==> src/rtl/bus_arbiter_if.sv <==
// Signal bundle for the two-master arbiter: both master request/ack ports and the shared bus port.
// The slave modport is the arbiter's view. The master modport is the view of the requesters and the bus slave.
interface bus_arbiter_if #(
  parameter int ADDR_WIDTH = 32,
  parameter int DATA_WIDTH = 32
);
  logic                  m0_req_i;
  logic                  m0_we_i;
  logic [ADDR_WIDTH-1:0] m0_addr_i;
  logic [DATA_WIDTH-1:0] m0_wdata_i;
  logic [DATA_WIDTH-1:0] m0_rdata_o;
  logic                  m0_ack_o;

  logic                  m1_req_i;
  logic                  m1_we_i;
  logic [ADDR_WIDTH-1:0] m1_addr_i;
  logic [DATA_WIDTH-1:0] m1_wdata_i;
  logic [DATA_WIDTH-1:0] m1_rdata_o;
  logic                  m1_ack_o;

  logic                  bus_rd_en_o;
  logic                  bus_wr_en_o;
  logic [ADDR_WIDTH-1:0] bus_addr_o;
  logic [DATA_WIDTH-1:0] bus_wdata_o;
  logic [DATA_WIDTH-1:0] bus_rdata_i;
  logic                  bus_ack_i;

  logic [1:0]            grant_o;
  logic                  err_o;

  modport slave (
    input  m0_req_i, m0_we_i, m0_addr_i, m0_wdata_i,
    input  m1_req_i, m1_we_i, m1_addr_i, m1_wdata_i,
    input  bus_rdata_i, bus_ack_i,
    output m0_rdata_o, m0_ack_o, m1_rdata_o, m1_ack_o,
    output bus_rd_en_o, bus_wr_en_o, bus_addr_o, bus_wdata_o,
    output grant_o, err_o
  );

  modport master (
    output m0_req_i, m0_we_i, m0_addr_i, m0_wdata_i,
    output m1_req_i, m1_we_i, m1_addr_i, m1_wdata_i,
    output bus_rdata_i, bus_ack_i,
    input  m0_rdata_o, m0_ack_o, m1_rdata_o, m1_ack_o,
    input  bus_rd_en_o, bus_wr_en_o, bus_addr_o, bus_wdata_o,
    input  grant_o, err_o
  );
endinterface

==> src/rtl/bus_arbiter.sv <==
// Round-robin two-master bus arbiter that allows one outstanding transaction (IDLE -> BUSY -> RESP).
// Define ARB_TIMEOUT_EN to force completion with err_o after TIMEOUT_CYCLES BUSY cycles that get no ack.
module bus_arbiter #(
  parameter int ADDR_WIDTH     = 32,
  parameter int DATA_WIDTH     = 32,
  parameter int TIMEOUT_CYCLES = 16
) (
  input  logic            clk,
  input  logic            rst,
  bus_arbiter_if.slave    bif
);
  localparam logic [1:0] ST_IDLE = 2'd0;
  localparam logic [1:0] ST_BUSY = 2'd1;
  localparam logic [1:0] ST_RESP = 2'd2;

  logic [1:0]            state_q, state_d;
  logic                  last_grant_q, last_grant_d;
  logic [1:0]            grant_q, grant_d;
  logic                  we_q, we_d;
  logic [ADDR_WIDTH-1:0] addr_q, addr_d;
  logic [DATA_WIDTH-1:0] wdata_q, wdata_d;
  logic [DATA_WIDTH-1:0] rdata_q [2];
  logic [DATA_WIDTH-1:0] rdata_d [2];
  logic                  err_q, err_d;
  logic                  pick_m1;
  logic                  timeout_hit;

`ifdef ARB_TIMEOUT_EN
  localparam int CNT_W = $clog2(TIMEOUT_CYCLES + 1);
  logic [CNT_W-1:0] tmo_cnt_q, tmo_cnt_d;

  // Cleared while idle so every BUSY entry starts from zero; saturates instead of wrapping.
  always_comb begin
    tmo_cnt_d = tmo_cnt_q;
    if (state_q == ST_IDLE)
      tmo_cnt_d = '0;
    else if (state_q == ST_BUSY && tmo_cnt_q != CNT_W'(TIMEOUT_CYCLES))
      tmo_cnt_d = tmo_cnt_q + CNT_W'(1);
  end

  assign timeout_hit = (state_q == ST_BUSY) && (tmo_cnt_q == CNT_W'(TIMEOUT_CYCLES - 1));

  always_ff @(posedge clk or posedge rst) begin
    if (rst) tmo_cnt_q <= '0;
    else     tmo_cnt_q <= tmo_cnt_d;
  end
`else
  assign timeout_hit = 1'b0;
`endif

  // On a tie, m1 wins only when m0 owned the previous grant.
  assign pick_m1 = bif.m1_req_i & (~bif.m0_req_i | ~last_grant_q);

  always_comb begin
    state_d      = state_q;
    last_grant_d = last_grant_q;
    grant_d      = grant_q;
    we_d         = we_q;
    addr_d       = addr_q;
    wdata_d      = wdata_q;
    rdata_d      = rdata_q;
    err_d        = err_q;
    case (state_q)
      ST_IDLE: begin
        if (bif.m0_req_i || bif.m1_req_i) begin
          state_d      = ST_BUSY;
          grant_d      = pick_m1 ? 2'b10 : 2'b01;
          last_grant_d = pick_m1;
          we_d         = pick_m1 ? bif.m1_we_i    : bif.m0_we_i;
          addr_d       = pick_m1 ? bif.m1_addr_i  : bif.m0_addr_i;
          wdata_d      = pick_m1 ? bif.m1_wdata_i : bif.m0_wdata_i;
          err_d        = 1'b0;
        end
      end
      ST_BUSY: begin
        // A real ack beats a timeout that lands in the same cycle.
        if (bif.bus_ack_i || timeout_hit) begin
          state_d             = ST_RESP;
          err_d               = ~bif.bus_ack_i;
          rdata_d[grant_q[1]] = bif.bus_ack_i ? bif.bus_rdata_i : '0;
        end
      end
      ST_RESP: begin
        state_d = ST_IDLE;
        grant_d = 2'b00;
      end
      default: begin
        state_d = ST_IDLE;
        grant_d = 2'b00;
      end
    endcase
  end

  always_ff @(posedge clk or posedge rst) begin
    if (rst) begin
      state_q      <= ST_IDLE;
      last_grant_q <= 1'b1;
      grant_q      <= 2'b00;
      we_q         <= 1'b0;
      addr_q       <= '0;
      wdata_q      <= '0;
      rdata_q[0]   <= '0;
      rdata_q[1]   <= '0;
      err_q        <= 1'b0;
    end else begin
      state_q      <= state_d;
      last_grant_q <= last_grant_d;
      grant_q      <= grant_d;
      we_q         <= we_d;
      addr_q       <= addr_d;
      wdata_q      <= wdata_d;
      rdata_q[0]   <= rdata_d[0];
      rdata_q[1]   <= rdata_d[1];
      err_q        <= err_d;
    end
  end

  // Enables decode straight from state so they drop as soon as reset is asserted.
  assign bif.bus_rd_en_o = (state_q == ST_BUSY) & ~we_q;
  assign bif.bus_wr_en_o = (state_q == ST_BUSY) &  we_q;
  assign bif.bus_addr_o  = addr_q;
  assign bif.bus_wdata_o = wdata_q;
  assign bif.grant_o     = grant_q;
  assign bif.m0_ack_o    = (state_q == ST_RESP) & grant_q[0];
  assign bif.m1_ack_o    = (state_q == ST_RESP) & grant_q[1];
  assign bif.m0_rdata_o  = rdata_q[0];
  assign bif.m1_rdata_o  = rdata_q[1];
  assign bif.err_o       = (state_q == ST_RESP) & err_q;
endmodule

==> src/flat_wrapper.sv <==
// flat-port wrapper written by rule: the top's interface ports become plain ports
module bus_arbiter_flat 
#(
  parameter int ADDR_WIDTH     = 32,
  parameter int DATA_WIDTH     = 32,
  parameter int TIMEOUT_CYCLES = 16
)
  (clk, rst, bif_m0_req_i, bif_m0_we_i, bif_m0_addr_i, bif_m0_wdata_i, bif_m1_req_i, bif_m1_we_i, bif_m1_addr_i, bif_m1_wdata_i, bif_bus_rdata_i, bif_bus_ack_i, bif_m0_rdata_o, bif_m0_ack_o, bif_m1_rdata_o, bif_m1_ack_o, bif_bus_rd_en_o, bif_bus_wr_en_o, bif_bus_addr_o, bif_bus_wdata_o, bif_grant_o, bif_err_o);
  bus_arbiter_if #(.ADDR_WIDTH(ADDR_WIDTH), .DATA_WIDTH(DATA_WIDTH)) bif_i ();
  input  logic clk;
  input  logic rst;
  input wire logic [$bits(bif_i.m0_req_i)-1:0] bif_m0_req_i;
  input wire logic [$bits(bif_i.m0_we_i)-1:0] bif_m0_we_i;
  input wire logic [$bits(bif_i.m0_addr_i)-1:0] bif_m0_addr_i;
  input wire logic [$bits(bif_i.m0_wdata_i)-1:0] bif_m0_wdata_i;
  input wire logic [$bits(bif_i.m1_req_i)-1:0] bif_m1_req_i;
  input wire logic [$bits(bif_i.m1_we_i)-1:0] bif_m1_we_i;
  input wire logic [$bits(bif_i.m1_addr_i)-1:0] bif_m1_addr_i;
  input wire logic [$bits(bif_i.m1_wdata_i)-1:0] bif_m1_wdata_i;
  input wire logic [$bits(bif_i.bus_rdata_i)-1:0] bif_bus_rdata_i;
  input wire logic [$bits(bif_i.bus_ack_i)-1:0] bif_bus_ack_i;
  output wire logic [$bits(bif_i.m0_rdata_o)-1:0] bif_m0_rdata_o;
  output wire logic [$bits(bif_i.m0_ack_o)-1:0] bif_m0_ack_o;
  output wire logic [$bits(bif_i.m1_rdata_o)-1:0] bif_m1_rdata_o;
  output wire logic [$bits(bif_i.m1_ack_o)-1:0] bif_m1_ack_o;
  output wire logic [$bits(bif_i.bus_rd_en_o)-1:0] bif_bus_rd_en_o;
  output wire logic [$bits(bif_i.bus_wr_en_o)-1:0] bif_bus_wr_en_o;
  output wire logic [$bits(bif_i.bus_addr_o)-1:0] bif_bus_addr_o;
  output wire logic [$bits(bif_i.bus_wdata_o)-1:0] bif_bus_wdata_o;
  output wire logic [$bits(bif_i.grant_o)-1:0] bif_grant_o;
  output wire logic [$bits(bif_i.err_o)-1:0] bif_err_o;
  assign bif_i.m0_req_i = bif_m0_req_i;
  assign bif_i.m0_we_i = bif_m0_we_i;
  assign bif_i.m0_addr_i = bif_m0_addr_i;
  assign bif_i.m0_wdata_i = bif_m0_wdata_i;
  assign bif_i.m1_req_i = bif_m1_req_i;
  assign bif_i.m1_we_i = bif_m1_we_i;
  assign bif_i.m1_addr_i = bif_m1_addr_i;
  assign bif_i.m1_wdata_i = bif_m1_wdata_i;
  assign bif_i.bus_rdata_i = bif_bus_rdata_i;
  assign bif_i.bus_ack_i = bif_bus_ack_i;
  assign bif_m0_rdata_o = bif_i.m0_rdata_o;
  assign bif_m0_ack_o = bif_i.m0_ack_o;
  assign bif_m1_rdata_o = bif_i.m1_rdata_o;
  assign bif_m1_ack_o = bif_i.m1_ack_o;
  assign bif_bus_rd_en_o = bif_i.bus_rd_en_o;
  assign bif_bus_wr_en_o = bif_i.bus_wr_en_o;
  assign bif_bus_addr_o = bif_i.bus_addr_o;
  assign bif_bus_wdata_o = bif_i.bus_wdata_o;
  assign bif_grant_o = bif_i.grant_o;
  assign bif_err_o = bif_i.err_o;
  bus_arbiter #(.ADDR_WIDTH(ADDR_WIDTH), .DATA_WIDTH(DATA_WIDTH), .TIMEOUT_CYCLES(TIMEOUT_CYCLES)) u_core (.clk(clk), .rst(rst), .bif(bif_i));
endmodule
==> config.mk <==
export PLATFORM = ihp-sg13g2
export DESIGN_NAME = bus_arbiter_flat
export DESIGN_NICKNAME = d
export VERILOG_FILES = /design/src/rtl/bus_arbiter_if.sv /design/src/rtl/bus_arbiter.sv /design/src/flat_wrapper.sv
export SDC_FILE = /design/constraint.sdc
export NUM_CORES = 1
export LEC_CHECK = 0
export BUFFER_PORTS_ARGS = -buffer_cell sg13g2_buf_4
export CAP_MARGIN = 10
export CORE_MARGIN = 30
export CORE_UTILIZATION = 45
export DETAILED_ROUTE_END_ITERATION = 6
export PLACE_DENSITY_LB_ADDON = 0.05
export SYNTH_ARGS = -nofsm -noshare
export SYNTH_HDL_FRONTEND = slang
export SYNTH_SLANG_ARGS = --single-unit
==> constraint.sdc <==
create_clock -name clk -period 3.1 [get_ports clk]
set_clock_uncertainty 0.1 [all_clocks]
set_input_delay 0 -clock clk [delete_from_list [all_inputs] [get_ports clk]]
set_output_delay 0 -clock clk [all_outputs]
set_load 0.02 [all_outputs]
==> results.md, run 1 <==
- Cell Count, Final, Fillers Out: between 1000 and 1500
- TritonCTS buffer count: 49
- WL Metal4: 1630 um
- Clock slew at reported path FFs: 20 ps
- Setup TNS Final: 0 ps
- Most frequent cell after synthesis: dfrbpq_1
- Cell Chain, Critical Path: buf_1, nor2b_2, buf_1, buf_1, buf_1, nand4_1, nand3_1, dlygate4sd3_1
- Hold_sp: bif_bus_rdata_i[20]
- Htree depth: 5
- Worst EP required: 3250 ps
- Cell taking the most area after synthesis: dfrbpq_1
- Mean post-synth cell area: 20.4 um2
- Power Density: 486 nW/um2
- Total GRT Usage: 11.1%
- Slew margin rel.: around nine tenths
- Period minus WS final: 1960 ps
- Fmax: 510 MHz
- Slew Viols, Final: 0
- Hold_buf cts: 172
- Metal2 WL: 21300 um
- Row count: 42
- Gpl congestion: 0.611
- Reg2reg path depth: 8
- Final setup violation count: 0
- N_taps: 0
- Most frequent CP cell: buf_1
- Root buf cell: buf_8
- Leakage power: 562 nW
- Vias/cell: 6.24
- Metal3 wire len: approximately 18000 um
- Mapped Cells: ~560
- Die area: 48100 um2
- Final #Nets: 1292
- WHS Endpoint: u_core.bif.m0_rdata_o[20]
- Status: finished, violations left
- Port-buffer cells: ~300
- Placed cells: 902
- Max-fanout violation count: 1
- Starting density of the core: between 40% and 50%
- Die Y: 219 um
- Syn Nets: 726
- Max_cap viols: 0
- Core ar.: between 20000 and 30000 um2
- Area Overhead vs Synth: 76.8%
- Hold Worst Slack: 109 ps
- Failing checks: max-fanout violations
- Hold Fails Final Rpt: 0
- Post_cts resized: 0
- Initial drt markers: 527
- 1st-pass router iterations: 4
- # Post-CTS Setup Buffers: 0
- Fin crit share: 63.3%
- CTS tree: done
- Synth unique cells: 27
- Hold path depth: 3
- Share of layout cells above drive strength 1: 31.7%
- Cell family with most CP delay: buffers and inverters
- Critical Path Slowest Stage Cell: dlygate4sd3_1
- Classification of the worst setup path: reg -> reg
- Reg-to-reg endpoint: u_core.bif.bus_wdata_o[9]
- Wire per inst: ~36 um
- Buf/Inv on CP: 5
- Largest net degree at the start of global routing: 17
- Final wirelength: 40600 um
- N_diodes: 0
- Type of origin of the critical path: register
- Seq cells post-synth: 135
- Drt drc: 0
- Worst-Margin Slew: 263 ps
- Commonest cells in the netlist: dfrbpq_1, nand4_1, o21ai_1, nand3_1, mux2_1
- Crit-path max FO: 8
- Global route overflow: 0
- HP Class: in -> reg
- Fin util: 80.1%
- Unrepaired setup endpoints after global routing: false
- I/O Pins: 302
- Vias in the first global route: 7436
- Max Root-Sink Buffers: 3
- Post-Syn Area: 11400 um2
- Main flop type after synthesis: dfrbpq_1
- Synth area leaders: dfrbpq_1, nand4_1, mux2_1
- Number of nets with antenna violations after routing: 0
- Area fraction of the dominant cell type after synthesis: between 50% and 60%
- Vias: between 7000 and 8000
- Worst Path Arrival: 2110 ps
- Setup crit start: u_core.state_q[0]
- Register-to-register setup slack: 1140 ps
- Synth warn: 1
- CTS sink cnt: 135
- Crit Reg-Reg Startpoint: u_core.state_q[0]
- Initial antenna violation count: 0
- Hpwl dp: between 20000 and 30000 um
- Peak supply drop: between 6 and 7 mV
- Worst-skew pair later-pin latency: 370 ps
- Crit end category: register
- Max incr delay on CP: 370 ps
- Post-synthesis sequential area ratio: 57.9%
- Die width: 219 um
- First-pass GRT wire length: 59300 um
==> layer usage <==
| layer | share of wire [%] | global-route usage, % | vias up |
|---|---|---|---|
| Metal1 | - | - | 3381 |
| Metal3 | 43 | 17.1 | 235 |
| Metal4 | 4.0 | 0.554 | 2 |
| Metal2 | 53 | 27.9 | 3432 |
| Metal5 | 0.015 | 0 | - |
==> how the worst max path moves through the flow <==
stage | end | depth (start not counted)
final | u_core.bif.bus_wdata_o[9] | 8
after global routing | u_core.bif.bus_wdata_o[9] | 8
after floorplan | u_core.bif.bus_addr_o[0] | 1
after CTS | u_core.bif.bus_wdata_o[9] | 8
after detailed placement | u_core.bif.m0_rdata_o[2] | 6
after global placement | u_core.bif.m0_rdata_o[8] | 6
==> stage by stage <==
stage               total power [mW]  setup WS (ps)  area, um2
floorplan                       5.40            486      11400
global placement                6.84           1470      15800
detailed placement              6.89           1390      15800
CTS                             9.75           1180      20200
global route                    10.2           1010      20200
finish                          9.81           1140      20200
==> cell type report <==
type,count,area [um2]
Clock buffer,49,1500
Clock inverter,7,38.1
Fill cell,878,5030
Inverter,4,21.8
Multi-Input combinational cell,352,4040
Sequential cell,135,6610
Timing Repair Buffer,583,7980
==> power by group <==
part / internal, mW / switching (mW)
Combinational: 2.06 / 1.67
Clock: 1.53 / 0.642
Sequential: 3.53 / 0.371
Total: 7.13 / 2.68
==> cell families after synthesis <==
kind of cell,synth area share (%)
AOI/OAI and AO/OA,5.61
buffers and inverters,6.73
DFF,57.9
muxes,10.4
and+or+nand+nor,19.4
==> worst register-to-register path: cells and delay by family (launching register included) <==
kind / cells / stage delay, ps
DFF: 1 / 190
and+or+nand+nor: 3 / 430
buffers and inverters: 5 / 1110
==> flip-flops by register name, indices dropped and copies added, names as in the netlist <==
register / flops
u_core.bif.bus_addr_o: 32
u_core.bif.m0_rdata_o: 32
u_core.bif.grant_o: 2
u_core.bif.m1_rdata_o: 32
u_core.bif.bus_wdata_o: 32
u_core.state_q: 2
u_core.last_grant_q: 1
u_core.we_q: 1
u_core.err_q: 1
==> layout by cell type, fill, tap and decap left out, types with 2 or more instances in the layout <==
master         count
nand4_1          130
buf_16            16
buf_8             33
and3_1             2
nand2b_1           2
buf_4            301
mux2_2             3
nor2_2             3
mux2_1            62
o21ai_1           67
inv_1             11
nor2_1             3
dlygate4sd3_1    172
nand3_1           66
and2_1             2
nand2_1            3
buf_1            110
dfrbpq_1         135
No activity file was read; power rests on OpenSTA's default activity.
==> run 2, diff against run 1 <==
- CORE_UTILIZATION: 45 -> 44
- clock period: 3.1 -> 1.7 ns (I/O delays scaled with it)
==> run 2 against run 1 <==
Compared with the run above: the run still ends with max-fanout violations unresolved; setup slack got worse by 1100 ps; final area up 0.76%; worst hold slack lost 3.1 ps; sequential share of layout area shrank 0.24 points; largest cell class unchanged; routed wire length rose by 0.37%; die area increased by 1.6%; core utilization decreased by 0.35 points; sequential power grew 81%; critical path type unchanged; via count grew 0.33%; global-route usage shrank 0.21 points; sequential cell count stayed put.
==> results.md, run 2 (synthesized netlist as in run 1, its figures left out) <==
- Status: finished, violations left
- Failing checks: max-fanout violations
- Most frequent cells in the layout: buf_4, dlygate4sd3_1, dfrbpq_1
- Final setup violation count: 0 (unchanged)
- Worst EP required: 1840 ps (-1410 ps)
- Drt drc: 0 (unchanged)
- CTS sink cnt: 135 (unchanged)
- Power Total: 17.4 mW (+78%)
- Worst-skew pair later-pin latency: 370 ps (about the same)
- Total GRT Usage: 10.9% (-0.21 points)
- Classification of the worst setup path: reg -> reg
- Die width: 221 um (+0.82%)
- Crit-path max FO: 8 (unchanged)
- Initial antenna violation count: 0 (unchanged)
- Final setup margin: 79.2 ps (-1060 ps)
- Largest net degree at the start of global routing: 17 (unchanged)
- Starting density of the core: 44.7% (-0.54 points)
- First-pass GRT wire length: 58600 um (-1.1%)
- TritonCTS buffer count: 49 (unchanged)
- P_sw: 4.78 mW (+78%)
- N_taps: 0 (unchanged)
- Crit end category: register
- Metal2 WL: 20400 um (-4.4%)
- Power Density: 856 nW/um2 (+76%)
- Critical Path Slowest Stage Cell: dlygate4sd3_1
- Hold Worst Slack: 106 ps (-3.14 ps)
- Clock group share of total power: 22.7% (+0.5 points)
- Cell Chain, Critical Path: nor2b_2, buf_4, nand4_1, dlygate4sd3_1, nand3_1, dlygate4sd3_1
- Flop pwr share: 40.6% (+0.8 points)
- Max layer used: Metal5
- Wire per inst: 35.7 um (-0.77%)
- HP Class: in -> reg
- Vias in the first global route: 7393 (-0.58%)
- Max-fanout violation count: 1 (unchanged)
- Sw frac: 27.5% (+0.13 points)
- Internal power: 12.6 mW (+77%)
- Leakage power: 578 nW (+2.7%)
- Final wirelength: 40800 um (+0.37%)
- Slew Viols, Final: 0 (unchanged)
- Area Overhead vs Synth: 78.1%
- Leading cell type in the layout, fill and taps excluded: buf_4
- Max Root-Sink Buffers: 3 (unchanged)
- Row count: 42 (unchanged)
- Worst Path Arrival: 1760 ps (-350 ps)
- Die area: 48900 um2 (+1.6%)
- Die Y: 221 um (+0.82%)
- Worst-Margin Slew: 245 ps (-17.7 ps)
- Cell Count, Final, Fillers Out: 1143 (+1.2%)
- Hpwl dp: 29900 um (+0.65%)
- Port-buffer cells: 301 (unchanged)
- Peak supply drop: 12.4 mV (+95%)
- Gpl congestion: 0.603 (-1.4%)
- 1st-pass router iterations: 5 (+1)
- Initial drt markers: 637 (+21%)
- Final #Nets: 1305 (+1.0%)
- Metal3 wire len: 17700 um (+0.35%)
- Number of nets with antenna violations after routing: 0 (unchanged)
- Type of origin of the critical path: register
- Global route overflow: 0 (unchanged)
- Placed cells: 913 (+1.2%)
- Share of layout cells above drive strength 1: 33.6% (+1.9 points)
- Slew margin rel.: 90.2% (+0.71 points)
- Fin crit share: 95.3% (+32 points)
- Most frequent CP cell: dlygate4sd3_1
- Vias/cell: 6.19 (-0.81%)
- Fmax: 617 MHz (+21%)
- Place WS: 304 ps (-1090 ps)
- Period minus WS final: 1620 ps (-342 ps)
- Buf/Inv on CP: 3 (-2)
- Cell family with most CP delay: buffers and inverters
- Combinational group share of total power: 36.7% (-1.3 points)
- Max incr delay on CP: 410 ps (+40 ps)
- Htree depth: 5 (unchanged)
- N_diodes: 0 (unchanged)
- Vias: 7073 (+0.33%)
- I/O Pins: 302 (unchanged)
- Max_cap viols: 0 (unchanged)
- WL Metal4: 2660 um (+64%)
- Clock slew at reported path FFs: 30 ps (about the same)
- Root buf cell: buf_8
- CTS tree: done
- Hold Fails Final Rpt: 0 (unchanged)
- Core ar.: 25500 um2 (+1.2%)
-- run 2: cell types whose count changed in the layout (fill, tap and decap cells not counted), sizes merged --
cell	delta
buf	+13
-- run 2: final timing paths --
path,from,to,slack (ps),cells after the start
max reg2reg,u_core.state_q[0],u_core.bif.bus_addr_o[31],80,6
min in group asynchronous,rst,u_core.bif.m0_rdata_o[18],360,4
max in group asynchronous,rst,u_core.bif.m0_rdata_o[26],650,6
min reg2reg,u_core.err_q,u_core.err_q,180,1
min,bif_m1_wdata_i[2],u_core.bif.bus_wdata_o[2],110,4
max,u_core.state_q[0],u_core.bif.bus_addr_o[31],80,6
-- run 2: cell type report --
class / instances / area, um2
timing repair buffer: 596 / 8120
clock inverter: 7 / 38.1
multi-input combinational: 352 / 4040
sequential: 135 / 6620
clock buffer: 49 / 1500
fill: 886 / 5180
inverter: 4 / 25.4
-- run 2: power by group through the flow --
stage / Sequential [mW] / Clock, mW / Combinational (mW)
2_1_floorplan: 7.74 / 0 / 2.08
3_3_place_gp: 7.06 / 0 / 5.47
3_5_place_dp: 7.09 / 0 / 5.53
4_1_cts: 7.07 / 3.98 / 6.31
5_1_grt: 7.20 / 4.14 / 6.83
6_report: 7.08 / 3.96 / 6.39
-- run 2: stage by stage --
step           cell area, um2  utilization [%]  TNS, ps
2_1_floorplan           11400                -        0
3_3_place_gp            15900             62.5        0
3_5_place_dp            15900             62.5        0
4_1_cts                 20300             79.5        0
5_1_grt                 20300             79.7    -6.29
6_report                20300             79.7        0
-- run 2: worst min-delay path, cell delays in order --
cell           delay, ps
dlygate4sd3_1        360
buf_4                 80
nand4_1               40
nand3_1               50
-- run 2: repair_timing --
item	in CTS	in global routing
hold buffers	172	0
resized for setup	0	13
hold endpoints to repair	145	0
endpoints found under the setup margin	0	26
setup buffers	0	2
-- run 2: metal layers --
layer | track usage, % | up-vias
Metal4 | 0.967 | 2
Metal5 | 0 | -
Metal2 | 27.1 | 3368
Metal1 | - | 3394
Metal3 | 16.6 | 309
==> run 3, diff against run 2 <==
- SETUP_SLACK_MARGIN: unset -> 0.1
==> run 3 against run 2 <==
Compared with the run above: register-to-register slack improved by 90 ps; critical endpoint is now u_core.bif.bus_wdata_o[11]; final area increased by 0.17%; sequential share of layout area decreased by 0.064 points; first-iteration DRC count increased by 6.1%; worst hold slack got worse by 0.69 ps; power decreased by 1.7%; critical path depth unchanged; via count increased by 2.7%; the run still ends with max-fanout violations unresolved; combinational power decreased by 4.7%; maximum frequency increased by 5.6%.
==> results.md, run 3 (synthesized netlist as in run 1, its figures left out) <==
- Crit end category: register
- Final setup margin: 166 ps (+86.7 ps)
- 1st-pass router iterations: 5 (unchanged)
- Critical Path Slowest Stage Cell: dlygate4sd3_1
- Cell family with most CP delay: buffers and inverters
- Cell Chain, Critical Path: or2_2, buf_4, buf_2, o21ai_1, nand3_1, dlygate4sd3_1
- Placed cells: 913 (unchanged)
- Max incr delay on CP: 400 ps (about the same)
- Starting density of the core: 44.7% (unchanged)
- Port-buffer cells: 301 (unchanged)
- Setup TNS Final: 0 ps (unchanged)
- Vias in the first global route: 7496 (+1.4%)
- Max-fanout violation count: 1 (unchanged)
- Leakage power: 579 nW (+0.20%)
- Share of layout cells above drive strength 1: 33.3% (-0.32 points)
- Htree depth: 5 (unchanged)
- Clock slew at reported path FFs: 30 ps (about the same)
- Total GRT Usage: 11.1% (+0.20 points)
- Die Y: 221 um (unchanged)
- Classification of the worst setup path: reg -> reg
- Area taken by multi-input logic gates: 4050 um2 (about the same)
- Drt drc: 0 (unchanged)
- Largest net degree at the start of global routing: 17 (unchanged)
- First-pass GRT wire length: 59800 um (+2.0%)
- CTS tree: done
- Max_cap viols: 0 (unchanged)
- Die area: 48900 um2 (unchanged)
- Worst Path Arrival: 1680 ps (-80 ps)
- Final setup violation count: 0 (unchanged)
- HP Class: in -> reg
- Fin util: 79.8% (+0.14 points)
- Max Root-Sink Buffers: 3 (unchanged)
- N_diodes: 0 (unchanged)
- Worst-Margin Slew: 243 ps (-2.01 ps)
- Initial drt markers: 676 (+6.1%)
- Final #Nets: 1310 (+0.38%)
- Power Total: 17.1 mW (-1.7%)
- Hold Worst Slack: 105 ps (-0.686 ps)
- Leading cell type in the layout, fill and taps excluded: buf_4
- Hold Fails Final Rpt: 0 (unchanged)
- I/O Pins: 302 (unchanged)
- Worst-skew pair later-pin latency: 370 ps (about the same)
- Period minus WS final: 1530 ps (-86.7 ps)
- TritonCTS buffer count: 49 (unchanged)
- Unrepaired setup endpoints after global routing: false
- Vias: 7266 (+2.7%)
- Core ar.: 25500 um2 (unchanged)
- Failing checks: max-fanout violations
- Most frequent cells in the layout: buf_4, dlygate4sd3_1, dfrbpq_1
- Hpwl dp: 29900 um (unchanged)
- Slew margin rel.: 90.3% (about the same)
- Design Area, Final: 20400 um2 (+0.17%)
- Row count: 42 (unchanged)
- Reg area: 6610 um2 (about the same)
- Die width: 221 um (unchanged)
- Buf/Inv on CP: 3 (unchanged)
- Cell Area, Placed: 15900 um2 (unchanged)
- Gpl congestion: 0.603 (unchanged)
- Status: finished, violations left
- Final wirelength: 41500 um (+1.8%)
- Power Density: 840 nW/um2 (-1.9%)
- Worst EP required: 1850 ps (about the same)
- Cell Count, Final, Fillers Out: 1148 (+0.44%)
- Initial antenna violation count: 0 (unchanged)
- Global route overflow: 0 (unchanged)
- Slew Viols, Final: 0 (unchanged)
- N_taps: 0 (unchanged)
- Vias/cell: 6.33 (+2.3%)
- Type of origin of the critical path: register
- # fillers: 872 (-1.6%)
- Wire per inst: 36.2 um (+1.4%)
- Number of nets with antenna violations after routing: 0 (unchanged)
- Place WS: 304 ps (unchanged)
- Fin crit share: 90.2% (-5.1 points)
- Fmax: 652 MHz (+5.6%)
- Peak supply drop: 13.5 mV (+8.5%)
- Area Overhead vs Synth: 78.4%
- CTS sink cnt: 135 (unchanged)
- Crit-path max FO: 8 (unchanged)
- Root buf cell: buf_8
==> run 3: path summary, 6_finish.rpt <==
check	from	endpoint	slack (ps)	depth (start not counted)
min in group asynchronous	rst	u_core.bif.m0_rdata_o[14]	360	4
max reg2reg	u_core.state_q[0]	u_core.bif.bus_wdata_o[11]	170	6
max in group asynchronous	rst	u_core.bif.m0_rdata_o[26]	650	6
min	bif_m1_addr_i[29]	u_core.bif.bus_addr_o[29]	100	4
max	u_core.state_q[0]	u_core.bif.bus_wdata_o[11]	170	6
min reg2reg	u_core.err_q	u_core.err_q	180	1
==> run 3: report_power, final <==
| group | switching (mW) | internal, mW | total [mW] |
|---|---|---|---|
| clock network | 1.16 | 2.80 | 3.96 |
| registers | 0.631 | 6.44 | 7.07 |
| logic | 3.00 | 3.09 | 6.09 |
==> run 3: worst register-to-register path, stage delays in order, from the launching register on <==
cell	delay (ps)
dfrbpq_1	220
or2_2	190
buf_4	120
buf_2	120
o21ai_1	140
nand3_1	120
dlygate4sd3_1	400
==> run 3: timing repair <==
action | 4_1_cts | 5_1_grt
endpoints found under the hold margin | 145 | 0
hold buffers | 172 | 0
resized for setup | 0 | 12
setup buffers | 0 | 7
endpoints found under the setup margin | 0 | 9
==> run 3: cell type report <==
class	count	share of cell area (%)
timing repair buffer	601	40.0
clock buffer	49	7.38
inverter	4	0.125
multi-input combinational	352	19.9
clock inverter	7	0.187
sequential	135	32.4
==> run 3: metal layers <==
| layer | part of all wire (%) | wire length, um | track usage, % | up-vias |
|---|---|---|---|---|
| Metal5 | 0.077 | 32 | 0 | - |
| Metal1 | - | - | - | 3411 |
| Metal4 | 6.7 | 2790 | 0.779 | 10 |
| Metal2 | 50 | 20700 | 27.8 | 3456 |
| Metal3 | 43 | 18000 | 16.9 | 389 |
